--- src/rtl/usb_fifo_bank_if.sv ---
// Bus bundle for usb_fifo_bank: write port, read port, per-channel flush and
// the per-channel status vectors. The master side is the writer/reader, the
// slave side is the FIFO bank itself.
interface usb_fifo_bank_if #(
    parameter int DATA_W = 8,
    parameter int DEPTH  = 8,
    parameter int N_CH   = 4
);
    localparam int CW = $clog2(N_CH);
    localparam int NW = $clog2(DEPTH + 1);

    logic                 w_enable;
    logic [CW-1:0]        w_ch;
    logic [DATA_W-1:0]    w_data;
    logic                 w_last;
    logic                 r_enable;
    logic [CW-1:0]        r_ch;
    logic [DATA_W-1:0]    r_data;
    logic                 r_last;
    logic [N_CH-1:0]      flush;
    logic [N_CH-1:0]      empty;
    logic [N_CH-1:0]      full;
    logic [N_CH-1:0]      pkt_avail;
    logic [N_CH*NW-1:0]   count;
    logic [N_CH-1:0]      overflow;
    logic [N_CH-1:0]      underflow;

    modport master (
        output w_enable, w_ch, w_data, w_last,
        output r_enable, r_ch, flush,
        input  r_data, r_last, empty, full, pkt_avail, count,
        input  overflow, underflow
    );

    modport slave (
        input  w_enable, w_ch, w_data, w_last,
        input  r_enable, r_ch, flush,
        output r_data, r_last, empty, full, pkt_avail, count,
        output overflow, underflow
    );
endinterface

--- src/rtl/usb_fifo_bank.sv ---
// Bank of N_CH independent fall-through byte FIFOs. Each word carries a
// packet-end tag; each channel keeps an occupancy count, a count of complete
// packets held, and sticky overflow/underflow flags cleared by flush or reset.
module usb_fifo_bank #(
    parameter int DATA_W = 8,
    parameter int DEPTH  = 8,
    parameter int N_CH   = 4
) (
    input  logic              clk,
    input  logic              n_rst,
    usb_fifo_bank_if.slave    bus
);
    localparam int CW = $clog2(N_CH);
    localparam int NW = $clog2(DEPTH + 1);
    localparam int PW = $clog2(DEPTH);

    logic [DATA_W:0]   mem     [N_CH][DEPTH];
    logic [PW-1:0]     wr_ptr  [N_CH];
    logic [PW-1:0]     rd_ptr  [N_CH];
    logic [NW-1:0]     cnt     [N_CH];
    logic [NW-1:0]     pkt     [N_CH];
    logic [NW-1:0]     cnt_nxt [N_CH];
    logic [NW-1:0]     pkt_nxt [N_CH];
    logic [N_CH-1:0]   ovf;
    logic [N_CH-1:0]   udf;

    logic [N_CH-1:0]   wr_sel;
    logic [N_CH-1:0]   rd_sel;
    logic [N_CH-1:0]   is_empty;
    logic [N_CH-1:0]   is_full;
    logic [N_CH-1:0]   push_ok;
    logic [N_CH-1:0]   pop_ok;
    logic [N_CH-1:0]   pop_last;
    logic [N_CH-1:0]   ovf_set;
    logic [N_CH-1:0]   udf_set;

    // Per-channel accept/reject decisions and next counter values.
    // A push into a full channel is still accepted when the same channel is
    // popped this cycle; a pop of an empty channel is never accepted, even
    // if a push lands in the same cycle (no bypass).
    always_comb begin
        wr_sel   = '0;
        rd_sel   = '0;
        is_empty = '0;
        is_full  = '0;
        push_ok  = '0;
        pop_ok   = '0;
        pop_last = '0;
        ovf_set  = '0;
        udf_set  = '0;
        for (int i = 0; i < N_CH; i++) begin
            cnt_nxt[i]  = cnt[i];
            pkt_nxt[i]  = pkt[i];
            wr_sel[i]   = bus.w_enable && (bus.w_ch == CW'(i));
            rd_sel[i]   = bus.r_enable && (bus.r_ch == CW'(i));
            is_empty[i] = (cnt[i] == '0);
            is_full[i]  = (cnt[i] == NW'(DEPTH));
            pop_ok[i]   = rd_sel[i] && !is_empty[i];
            push_ok[i]  = wr_sel[i] && (!is_full[i] || pop_ok[i]);
            pop_last[i] = mem[i][rd_ptr[i]][DATA_W];
            ovf_set[i]  = wr_sel[i] && is_full[i] && !pop_ok[i];
            udf_set[i]  = rd_sel[i] && is_empty[i];
            cnt_nxt[i]  = cnt[i] + NW'(push_ok[i]) - NW'(pop_ok[i]);
            pkt_nxt[i]  = pkt[i] + NW'(push_ok[i] && bus.w_last)
                                 - NW'(pop_ok[i] && pop_last[i]);
        end
    end

    // Channel state: storage, pointers, counters and sticky flags; flush
    // takes priority over any access to its channel and keeps storage.
    always_ff @(posedge clk or negedge n_rst) begin
        if (!n_rst) begin
            for (int i = 0; i < N_CH; i++) begin
                for (int j = 0; j < DEPTH; j++) begin
                    mem[i][j] <= '0;
                end
                wr_ptr[i] <= '0;
                rd_ptr[i] <= '0;
                cnt[i]    <= '0;
                pkt[i]    <= '0;
            end
            ovf <= '0;
            udf <= '0;
        end else begin
            for (int i = 0; i < N_CH; i++) begin
                if (bus.flush[i]) begin
                    wr_ptr[i] <= '0;
                    rd_ptr[i] <= '0;
                    cnt[i]    <= '0;
                    pkt[i]    <= '0;
                    ovf[i]    <= 1'b0;
                    udf[i]    <= 1'b0;
                end else begin
                    if (push_ok[i]) begin
                        mem[i][wr_ptr[i]] <= {bus.w_last, bus.w_data};
                        wr_ptr[i]         <= wr_ptr[i] + PW'(1);
                    end
                    if (pop_ok[i]) begin
                        rd_ptr[i] <= rd_ptr[i] + PW'(1);
                    end
                    cnt[i] <= cnt_nxt[i];
                    pkt[i] <= pkt_nxt[i];
                    if (ovf_set[i]) begin
                        ovf[i] <= 1'b1;
                    end
                    if (udf_set[i]) begin
                        udf[i] <= 1'b1;
                    end
                end
            end
        end
    end

    // Fall-through head word of the selected read channel.
    assign {bus.r_last, bus.r_data} = mem[bus.r_ch][rd_ptr[bus.r_ch]];

    assign bus.overflow  = ovf;
    assign bus.underflow = udf;
    assign bus.empty     = is_empty;
    assign bus.full      = is_full;

    for (genvar g = 0; g < N_CH; g++) begin : g_status
        assign bus.count[g*NW +: NW] = cnt[g];
        assign bus.pkt_avail[g]      = (pkt[g] != '0);
    end
endmodule

--- src/flat_wrapper.sv ---
// flat-port wrapper written by rule: the top's interface ports become plain ports
module usb_fifo_bank_flat 
#(
    parameter int DATA_W = 8,
    parameter int DEPTH  = 8,
    parameter int N_CH   = 4
)
  (clk, n_rst, bus_w_enable, bus_w_ch, bus_w_data, bus_w_last, bus_r_enable, bus_r_ch, bus_flush, bus_r_data, bus_r_last, bus_empty, bus_full, bus_pkt_avail, bus_count, bus_overflow, bus_underflow);
  usb_fifo_bank_if #(.DATA_W(DATA_W), .DEPTH(DEPTH), .N_CH(N_CH)) bus_i ();
  input  logic clk;
  input  logic n_rst;
  input wire logic [$bits(bus_i.w_enable)-1:0] bus_w_enable;
  input wire logic [$bits(bus_i.w_ch)-1:0] bus_w_ch;
  input wire logic [$bits(bus_i.w_data)-1:0] bus_w_data;
  input wire logic [$bits(bus_i.w_last)-1:0] bus_w_last;
  input wire logic [$bits(bus_i.r_enable)-1:0] bus_r_enable;
  input wire logic [$bits(bus_i.r_ch)-1:0] bus_r_ch;
  input wire logic [$bits(bus_i.flush)-1:0] bus_flush;
  output wire logic [$bits(bus_i.r_data)-1:0] bus_r_data;
  output wire logic [$bits(bus_i.r_last)-1:0] bus_r_last;
  output wire logic [$bits(bus_i.empty)-1:0] bus_empty;
  output wire logic [$bits(bus_i.full)-1:0] bus_full;
  output wire logic [$bits(bus_i.pkt_avail)-1:0] bus_pkt_avail;
  output wire logic [$bits(bus_i.count)-1:0] bus_count;
  output wire logic [$bits(bus_i.overflow)-1:0] bus_overflow;
  output wire logic [$bits(bus_i.underflow)-1:0] bus_underflow;
  assign bus_i.w_enable = bus_w_enable;
  assign bus_i.w_ch = bus_w_ch;
  assign bus_i.w_data = bus_w_data;
  assign bus_i.w_last = bus_w_last;
  assign bus_i.r_enable = bus_r_enable;
  assign bus_i.r_ch = bus_r_ch;
  assign bus_i.flush = bus_flush;
  assign bus_r_data = bus_i.r_data;
  assign bus_r_last = bus_i.r_last;
  assign bus_empty = bus_i.empty;
  assign bus_full = bus_i.full;
  assign bus_pkt_avail = bus_i.pkt_avail;
  assign bus_count = bus_i.count;
  assign bus_overflow = bus_i.overflow;
  assign bus_underflow = bus_i.underflow;
  usb_fifo_bank #(.DATA_W(DATA_W), .DEPTH(DEPTH), .N_CH(N_CH)) u_core (.clk(clk), .n_rst(n_rst), .bus(bus_i));
endmodule
--- config.mk ---
export PLATFORM = asap7
export DESIGN_NAME = usb_fifo_bank_flat
export DESIGN_NICKNAME = d
export VERILOG_FILES = /design/src/rtl/usb_fifo_bank_if.sv /design/src/rtl/usb_fifo_bank.sv /design/src/flat_wrapper.sv
export SDC_FILE = /design/constraint.sdc
export NUM_CORES = 1
export LEC_CHECK = 0
export ABC_CLOCK_PERIOD_IN_PS = 310
export BUFFER_PORTS_ARGS = -buffer_cell BUFx2_ASAP7_75t_R
export CAP_MARGIN = 20
export CORE_MARGIN = 3
export CORE_UTILIZATION = 55
export CORNER = BC
export DETAILED_ROUTE_END_ITERATION = 10
export PLACE_DENSITY = 0.83
export SLEW_MARGIN = 25
export SYNTH_ARGS = -nofsm -noshare
export SYNTH_HDL_FRONTEND = slang
export SYNTH_SLANG_ARGS = --single-unit
--- constraint.sdc ---
# times in ps, capacitances in fF
create_clock -name clk -period 310 [get_ports clk]
set_input_delay 15.5 -clock clk [delete_from_list [all_inputs] [get_ports clk]]
set_output_delay 15.5 -clock clk [all_outputs]
set_load 5 [all_outputs]
==> impl_metrics.py, run 1 <==
metrics = {
    "run_status": {
        "status": "finished with violations",
        "violations": "setup timing",
    },
    "finish": {
        "multi_input_area_sq_um": 141,
        "seq_area_sq_um": 133,
        "n_fill_cell": 2634,
        "final_cell_mix": "352 x DFFASRHQNx1, 352 x TIEHIx1, 305 x NAND2x1",
        "fin_cells": 2690,
        "fin_util": 0.612,
        "drive_gt1_frac": 0.297,
        "syn2layout_area_growth_pct": 9.21,
        "final_nets": 2536,
        "antennaDiodeCount": 0,
    },
    "logic_synthesis": {
        "netlist_instances": 2126,
        "synth.area.top_cells": "DFFASRHQNx1 44%, NAND2x1 8.9%, OA21x2 6.9%, AO21x1 5.7%, OA211x2 5.4%",
        "netlist.area_leader.share": 0.445,
        "syn_area_per_cell_sq_um": 0.141,
        "netlist_area_sq_um": 300,
        "ys_types": 44,
        "synth_warnings": 1,
        "ys_ff_latch": 352,
        "synthArstFlopShare": 1.00,
        "synthFlopType": "DFFASRHQNx1",
        "seq_area_frac_synth": 0.445,
        "yosys.area.top_type": "DFFASRHQNx1",
    },
    "flow_run": {
        "cap_violations": 0,
    },
    "sta": {
        "hold_viol_final": 0,
        "relSlewSlack": 0.549,
        "setup-tns-final_ps": -45.2,
        "drv_slew": 0,
        "setup_viol": 9,
        "fmax_mhz": 3150,
        "setup_ws_ps": -7.20,
        "fin_crit_ps": 317,
        "tightest_slew_ps": 144,
        "clock_skew_ps": 9.99,
        "rsz0062_at_grt": "yes",
        "period_share": 1.02,
    },
    "min_path": {
        "min_path_type": "in -> reg",
    },
    "floorplan": {
        "rows": 85,
        "die_h_um": 29.4,
        "dieArea_sq_um": 862,
        "io-pin-count": 66,
        "initial_core_util": 0.561,
        "core_area_sq_um": 535,
        "die_w_um": 29.4,
    },
    "placed_design": {
        "io_buffers": 65,
        "hpwl_mm": 4.57,
        "dp.cells": 2598,
        "dp_slack_ps": 25.3,
        "place.gp.congestion": 0.578,
    },
    "critical_path": {
        "cp-end-kind": "primary output",
        "worstPathArrival_ps": 302,
        "crit_fanout": 7,
        "worstSetupPathType": "reg -> out",
        "critPathLaunchType": "register",
        "required_ps": 295,
    },
    "route": {
        "vias": 20925,
        "drt_first_pass_iters": 4,
        "drtAntennaViolNets": 0,
        "drt-total-wl_mm": 6.70,
        "drc": 0,
        "routedWlPerCell_um": 2.49,
        "viasPerCell": 7.78,
        "first_iter_violations": 589,
    },
    "clocking": {
        "cts_made_buffers": 19,
        "clk_pin_slew_ps": 20,
        "cts_tree": "done",
        "clk_path_buf_depth": 3,
        "htree_levels": 1,
        "clockRootBuffer": "BUFx8",
        "cts_sinks": 352,
        "clock_latency_ps": 73,
    },
    "pwr": {
        "power_density_nw_per_um2": 12900,
        "ir_drop_uv": 5740,
        "p_leak_uw": 0.188,
    },
    "global_route": {
        "gr-total-overflow": 0,
        "grt_max_degree": 74,
        "grt_pass1_wl_mm": 10.3,
        "grt_pass1_vias": 19033,
        "track_usage": 0.0904,
    },
}
-- worst max-delay path, stage by stage, from the launching register on --
cell	delay, ps
DFFASRHQNx1	48
INVx2	12
OA211x2	34
BUFx4f	22
OR4x1	29
OA211x2	28
OR3x1	22
OA21x2	16
BUFx6f	15
-- routing by layer --
layer	routed length [um]	vias up	track usage
M6	0	0	0
M1	-	7487	-
M7	0	-	0
M4	1020	130	0.0206
M3	3460	1705	0.195
M2	2080	11603	0.208
M5	127	0	0.0130
-- kinds of logic after synthesis --
group | share of synthesized area
AOI/OAI and AO/OA | 0.219
other | 0.000146
and+or+nand+nor | 0.223
buffers and inverters | 0.0867
DFF | 0.445
adders and majority gates | 0.00544
xor gates and xnor gates | 0.0214
-- sequential cells by signal (all words and copies together), names as in the netlist --
name                  count
u_core.mem              288
u_core.bus.count         16
u_core.pkt               16
u_core.rd_ptr            12
u_core.wr_ptr            12
u_core.bus.overflow       4
u_core.bus.underflow      4
-- what timing repair did --
| action | 4_1_cts | 5_1_grt |
|---|---|---|
| cloned | 1 | 1 |
| pin swaps | 1 | 0 |
| hold buffers | 42 | 0 |
| setup endpoints to repair | 9 | 9 |
| resized for setup | 32 | 11 |
| endpoints found under the hold margin | 189 | 0 |
| setup buffers | 11 | 1 |
-- synthesized netlist by cell type, types with 8 or more instances --
master / instances
AND2x2: 64
AND3x1: 33
AND4x1: 19
AO21x1: 195
AO22x1: 9
BUFx12f: 10
BUFx2: 95
BUFx3: 44
BUFx4f: 11
BUFx6f: 23
DFFASRHQNx1: 352
FAx1: 8
INVx1: 181
NAND2x1: 305
NOR2x1: 145
OA211x2: 140
OA21x2: 203
OAI21x1: 47
OR2x2: 50
OR3x1: 35
OR4x1: 58
XNOR2x2: 34
-- cell type report --
cell class | count | share of cell area
multi-input combinational | 1408 | 0.429
tap | 170 | 0.0151
clock buffer | 24 | 0.0200
sequential | 352 | 0.407
timing repair buffer | 192 | 0.0540
tie | 352 | 0.0470
inverter | 182 | 0.0245
clock inverter | 10 | 0.00334
-- power by group --
group / switching (uW) / leakage (uW) / internal, uW
clock network: 626 / 0.00719 / 616
logic: 624 / 0.138 / 619
registers: 130 / 0.0434 / 1620
-- path summary, 6_finish.rpt --
| path | startpoint | to | slack (ps) | cells past startpoint |
|---|---|---|---|---|
| worst max-delay path | u_core.rd_ptr[4]$_DFFE_PN0P_ | bus_r_data[5] | -7 | 8 |
| worst min-delay path | bus_r_enable | u_core.rd_ptr[9]$_DFFE_PN0P_ | 3 | 5 |
| worst max register to register | u_core.rd_ptr[3]$_DFFE_PN0P_ | u_core.pkt[6]$_DFF_PN0_ | 19 | 10 |
| worst min register to register | u_core.mem[85]$_DFFE_PN0P_ | u_core.mem[85]$_DFFE_PN0P_ | 48 | 2 |
| max in group asynchronous | n_rst | u_core.mem[95]$_DFFE_PN0P_ | 227 | 6 |
| min in group asynchronous | n_rst | u_core.mem[209]$_DFFE_PN0P_ | 4 | 5 |
-- per-stage QoR --
step | instance area (sq um) | hold slack (ps) | total power, uW
floorplan | 315 | -1.40 | 2780
global placement | 314 | 25.4 | 2960
detailed placement | 314 | 25.0 | 2970
CTS | 327 | 0.249 | 4220
global route | 328 | 3.12 | 4330
finish | 328 | 3.12 | 4230
Power figures use the tool's default switching activity.
==> run 2, diff against run 1 <==
- ABC_CLOCK_PERIOD_IN_PS: 310 -> 257
- PLACE_DENSITY: 0.83 -> 0.86
- clock period: 310 -> 257 ps (I/O delays scaled with it)
==> impl_metrics.py, run 2 (synthesized netlist as in run 1, its figures left out) <==
metrics = {
    "route": {
        "first_iter_violations": 736,
        "viasPerCell": 7.78,
        "drt_first_pass_iters": 4,
        "drtAntennaViolNets": 0,
        "drc": 0,
        "routedWlPerCell_um": 2.45,
        "drt-total-wl_mm": 6.81,
        "vias": 21630,
    },
    "run_status": {
        "violations": "setup timing",
        "status": "finished with violations",
    },
    "finish": {
        "antennaDiodeCount": 0,
        "largest_reg_flops": 288,
        "final_cell_mix": "352 x DFFASRHQNx1, 352 x TIEHIx1, 304 x NAND2x1",
        "regMostFlops": "u_core.mem",
        "syn2layout_area_growth_pct": 12.8,
        "fin_util": 0.632,
        "final_nets": 2629,
        "drive_gt1_frac": 0.327,
    },
    "floorplan": {
        "rows": 85,
        "initial_core_util": 0.561,
        "core_area_sq_um": 535,
        "die_w_um": 29.4,
        "die_h_um": 29.4,
        "dieArea_sq_um": 862,
        "io-pin-count": 66,
    },
    "sta": {
        "fin_crit_ps": 314,
        "fmax_mhz": 3190,
        "drv_slew": 0,
        "clock_skew_ps": 7.27,
        "relSlewSlack": 0.645,
        "setup_viol": 13,
        "tightest_slew_ps": 114,
        "setup-tns-final_ps": -531,
        "rsz0062_at_grt": "yes",
        "hold_viol_final": 0,
        "setup_ws_ps": -56.9,
        "period_share": 1.22,
    },
    "clocking": {
        "cts_sinks": 352,
        "cts_made_buffers": 19,
        "clock_latency_ps": 70,
        "clk_path_buf_depth": 3,
        "cts_tree": "done",
        "clk_pin_slew_ps": 14,
        "htree_levels": 1,
        "clockRootBuffer": "BUFx8",
    },
    "critical_path": {
        "worstSetupPathType": "reg -> out",
        "critPathLaunchType": "register",
        "required_ps": 244,
        "worstPathArrival_ps": 301,
        "r2r_cells": 12,
        "cp-end-kind": "primary output",
        "crit_fanout": 8,
    },
    "global_route": {
        "gr-total-overflow": 0,
        "grt_pass1_vias": 19399,
        "grt_max_degree": 67,
        "track_usage": 0.0919,
        "grt_pass1_wl_mm": 10.5,
    },
    "placed_design": {
        "io_buffers": 65,
        "dp_slack_ps": -7.04,
        "hpwl_mm": 4.77,
        "place.gp.congestion": 0.605,
    },
    "flow_run": {
        "cap_violations": 0,
    },
    "pwr": {
        "power.internal_uw": 3550,
        "ir_drop_uv": 8020,
        "power_density_nw_per_um2": 15400,
        "switchingPower_uw": 1650,
        "p_leak_uw": 0.202,
        "pwr-share-comb": 0.311,
        "p_seq_frac": 0.404,
        "p_sw_frac": 0.318,
        "p_clk_frac": 0.285,
    },
    "min_path": {
        "min_path_type": "in -> async",
    },
}
run 2: changes by cell type in the layout (fill, tap and decap cells not counted), sizes merged:
cell,previous run,this run
BUF,216,314
CKINVDC,1,0
INV,191,185
run 2: layout make-up:
cell class                      instances  area [sq um]
Timing Repair Buffer                  285          27.7
Tap cell                              170          4.96
Multi-Input combinational cell       1408           141
Sequential cell                       352           133
Clock buffer                           29          7.12
Inverter                              182          8.03
Clock inverter                          3         0.248
Tie cell                              352          15.4
Fill cell                            2386           197
run 2: repair_timing:
action / in CTS / in global routing
hold buffers: 40 / 1
setup buffers: 9 / 2
gates resized for setup: 38 / 6
setup endpoints to repair: 13 / 62
cloned: 3 / 0
pin swaps: 8 / 0
endpoints found under the hold margin: 367 / 2
run 2: per-stage QoR:
step           instances  cell area (sq um)  hold WS (ps)  total power [uW]
2_1_floorplan       2477                316         -4.05              3360
3_3_place_gp        2692                325          21.4              3660
3_5_place_dp        2692                325          21.6              3680
4_1_cts             2776                337        0.0955              5180
5_1_grt             2781                338         0.734              5320
6_report            2781                338          2.16              5200
run 2: routing by layer:
layer / share of wire / vias up / track usage / wire length (um)
M1: - / 7668 / - / -
M2: 0.31 / 11979 / 0.210 / 2080
M3: 0.52 / 1840 / 0.202 / 3560
M4: 0.15 / 138 / 0.0189 / 1020
M5: 0.022 / 5 / 0.0125 / 148
M6: 0.0013 / 0 / 0 / 9
M7: 0 / - / 0 / 0
run 2: critical path: stages (launching register included):
cell and delay, ps:
DFFASRHQNx1 48, NAND2x1 8, OA211x2 40, BUFx6f 22
OR4x1 24, OA211x2 26, AO21x1 20, OA21x2 21
BUFx6f 15
run 2: path summary, 6_finish.rpt:
kind	from	to	slack (ps)
worst max-delay path	u_core.rd_ptr[1]$_DFFE_PN0P_	bus_r_data[6]	-57
worst min-delay path	n_rst	u_core.bus.count[11]$_DFF_PN0_	2
worst max register to register	u_core.rd_ptr[9]$_DFFE_PN0P_	u_core.pkt[14]$_DFF_PN0_	-10
worst min register to register	u_core.mem[74]$_DFFE_PN0P_	u_core.mem[74]$_DFFE_PN0P_	48
max in group asynchronous	n_rst	u_core.pkt[4]$_DFF_PN0_	146
min in group clk	bus_w_data[0]	u_core.mem[144]$_DFFE_PN0P_	3
run 2: power groups by stage:
stage          clock [uW]  sequential, uW  combinational (uW)
2_1_floorplan           0            2130                1230
3_3_place_gp            0            2140                1520
3_5_place_dp            0            2140                1540
4_1_cts              1480            2100                1590
5_1_grt              1540            2110                1680
6_report             1480            2100                1620
==> run 3, diff against run 2 <==
- ABC_CLOCK_PERIOD_IN_PS: 257 -> 320
- PLACE_DENSITY: 0.86 -> 0.83
- clock period: 257 -> 320 ps (I/O delays scaled with it)
==> impl_metrics.py, run 3 (synthesized netlist as in run 1, its figures left out) <==
metrics = {
    "run_status": {
        "status": "finished clean",
    },
    "global_route": {
        "gr-total-overflow": 0,
        "grt_pass1_vias": 18851,
        "track_usage": 0.0887,
        "grt_pass1_wl_mm": 10.2,
        "grt_max_degree": 73,
    },
    "route": {
        "first_iter_violations": 513,
        "drtAntennaViolNets": 0,
        "drc": 0,
        "vias": 20985,
        "drt-total-wl_mm": 6.58,
        "routedWlPerCell_um": 2.46,
        "viasPerCell": 7.84,
        "drt_first_pass_iters": 4,
    },
    "critical_path": {
        "slowest_stage": "DFFASRHQNx1",
        "worstPathArrival_ps": 301,
        "critPathLaunchType": "register",
        "path_cells": "NAND2x1 > OA211x2 > NOR2x1 > BUFx4f > OA211x2 > AO21x1 > OA21x2 > BUFx2",
        "max_stage_delay_ps": 47,
        "cp_common_cell": "OA211x2",
        "cp-end-kind": "primary output",
        "crit_fanout": 24,
        "required_ps": 304,
        "worstSetupPathType": "reg -> out",
    },
    "pwr": {
        "power_density_nw_per_um2": 12600,
        "p_seq_frac": 0.415,
        "p_leak_uw": 0.185,
        "p_clk_frac": 0.298,
        "ir_drop_uv": 5360,
        "switchingPower_uw": 1320,
        "p_sw_frac": 0.323,
        "pwr-share-comb": 0.287,
        "power.internal_uw": 2770,
    },
    "sta": {
        "tightest_slew_ps": 197,
        "rsz0062_at_grt": "yes",
        "fin_crit_ps": 317,
        "fmax_mhz": 3150,
        "hold_viol_final": 0,
        "clock_skew_ps": 8.17,
        "setup_viol": 0,
        "relSlewSlack": 0.384,
        "period_share": 0.992,
        "setup-tns-final_ps": 0,
        "drv_slew": 0,
    },
    "finish": {
        "final_nets": 2523,
        "fin_area_sq_um": 326,
        "regMostFlops": "u_core.mem",
        "drive_gt1_frac": 0.293,
        "final_cell_mix": "352 x DFFASRHQNx1, 352 x TIEHIx1, 305 x NAND2x1",
        "largest_reg_flops": 288,
        "n_fill_cell": 2580,
        "syn2layout_area_growth_pct": 8.52,
        "antennaDiodeCount": 0,
    },
    "clocking": {
        "clock_latency_ps": 70,
        "clockRootBuffer": "BUFx8",
        "clk_path_buf_depth": 3,
        "cts_tree": "done",
        "htree_levels": 1,
        "cts_made_buffers": 19,
        "clk_pin_slew_ps": 15,
        "cts_sinks": 352,
    },
    "floorplan": {
        "die_w_um": 29.4,
        "rows": 85,
        "core_area_sq_um": 535,
        "dieArea_sq_um": 862,
        "die_h_um": 29.4,
        "initial_core_util": 0.561,
        "io-pin-count": 66,
    },
    "placed_design": {
        "dpl_cell_area_sq_um": 313,
        "hpwl_mm": 4.51,
        "place.gp.congestion": 0.587,
        "io_buffers": 65,
    },
    "min_path": {
        "min_path_type": "in -> async",
    },
    "flow_run": {
        "cap_violations": 0,
    },
}
run 3: worst paths after layout:
path                                          startpoint                     endpoint  slack (ps)  cells after the start
min                                                n_rst   u_core.mem[68]$_DFFE_PN0P_           1                      5
max in group asynchronous                          n_rst      u_core.pkt[9]$_DFF_PN0_         197                      6
max reg2reg                u_core.bus.count[3]$_DFF_PN0_     u_core.pkt[14]$_DFF_PN0_          16                     10
min in group clk                           bus_w_data[6]  u_core.mem[168]$_DFFE_PN0P_           2                      2
max                         u_core.rd_ptr[7]$_DFFE_PN0P_                bus_r_data[0]           3                      8
min reg2reg                   u_core.mem[75]$_DFFE_PN0P_   u_core.mem[75]$_DFFE_PN0P_          48                      2
run 3: metal layers:
metal,wire length [um],vias to the layer above,track usage
M1,-,7460,-
M2,2110,11760,0.207
M3,3420,1658,0.192
M4,943,105,0.0180
M5,109,2,0.0101
M6,0,0,0
M7,0,-,0
run 3: power groups by stage:
stage          combinational [uW]  clock [uW]  sequential (uW)
4_1_cts                      1160        1220             1700
3_5_place_dp                 1140           0             1730
2_1_floorplan                 983           0             1710
6_report                     1170        1220             1700
5_1_grt                      1220        1260             1700
3_3_place_gp                 1130           0             1730
run 3: layout make-up:
class,instances,area (sq um),share of cell area
tie cells,352,15.4,0.0473
repair buffers,179,15.5,0.0475
clock buffers,26,6.95,0.0214
multi-input cells,1408,141,0.432
flip-flops and latches,352,133,0.410
inverters,182,8.02,0.0246
clock inverters,7,0.860,0.00264
well taps,170,4.96,0.0152
run 3: critical path, delay by kind of cell, from the launching register on:
family / cells / cell delay, ps
AO/OA/AOI/OAI: 4 / 100
buffers and inverters: 2 / 43
flip-flops: 1 / 47
AND/OR/NAND/NOR: 2 / 29
run 3: metrics by stage:
step                power, uW  utilization  worst slack (ps)  cells  hold slack (ps)
floorplan                2690            -              15.2   2477           -0.903
detailed placement       2880        0.585              24.1   2588             24.5
global placement         2860        0.585              28.1   2588             24.6
global route             4180        0.608            -0.302   2676            0.966
CTS                      4080        0.607             0.478   2670          0.00914
finish                   4090        0.608              2.59   2676             1.21
run 3: what timing repair did:
action / CTS / global route
hold buffers: 40 / 0
gates cloned: 0 / 3
setup buffers: 9 / 3
gates resized for setup: 1 / 9
endpoints found under the setup margin: 9 / 9
endpoints found under the hold margin: 195 / 0
pin swaps: 0 / 0
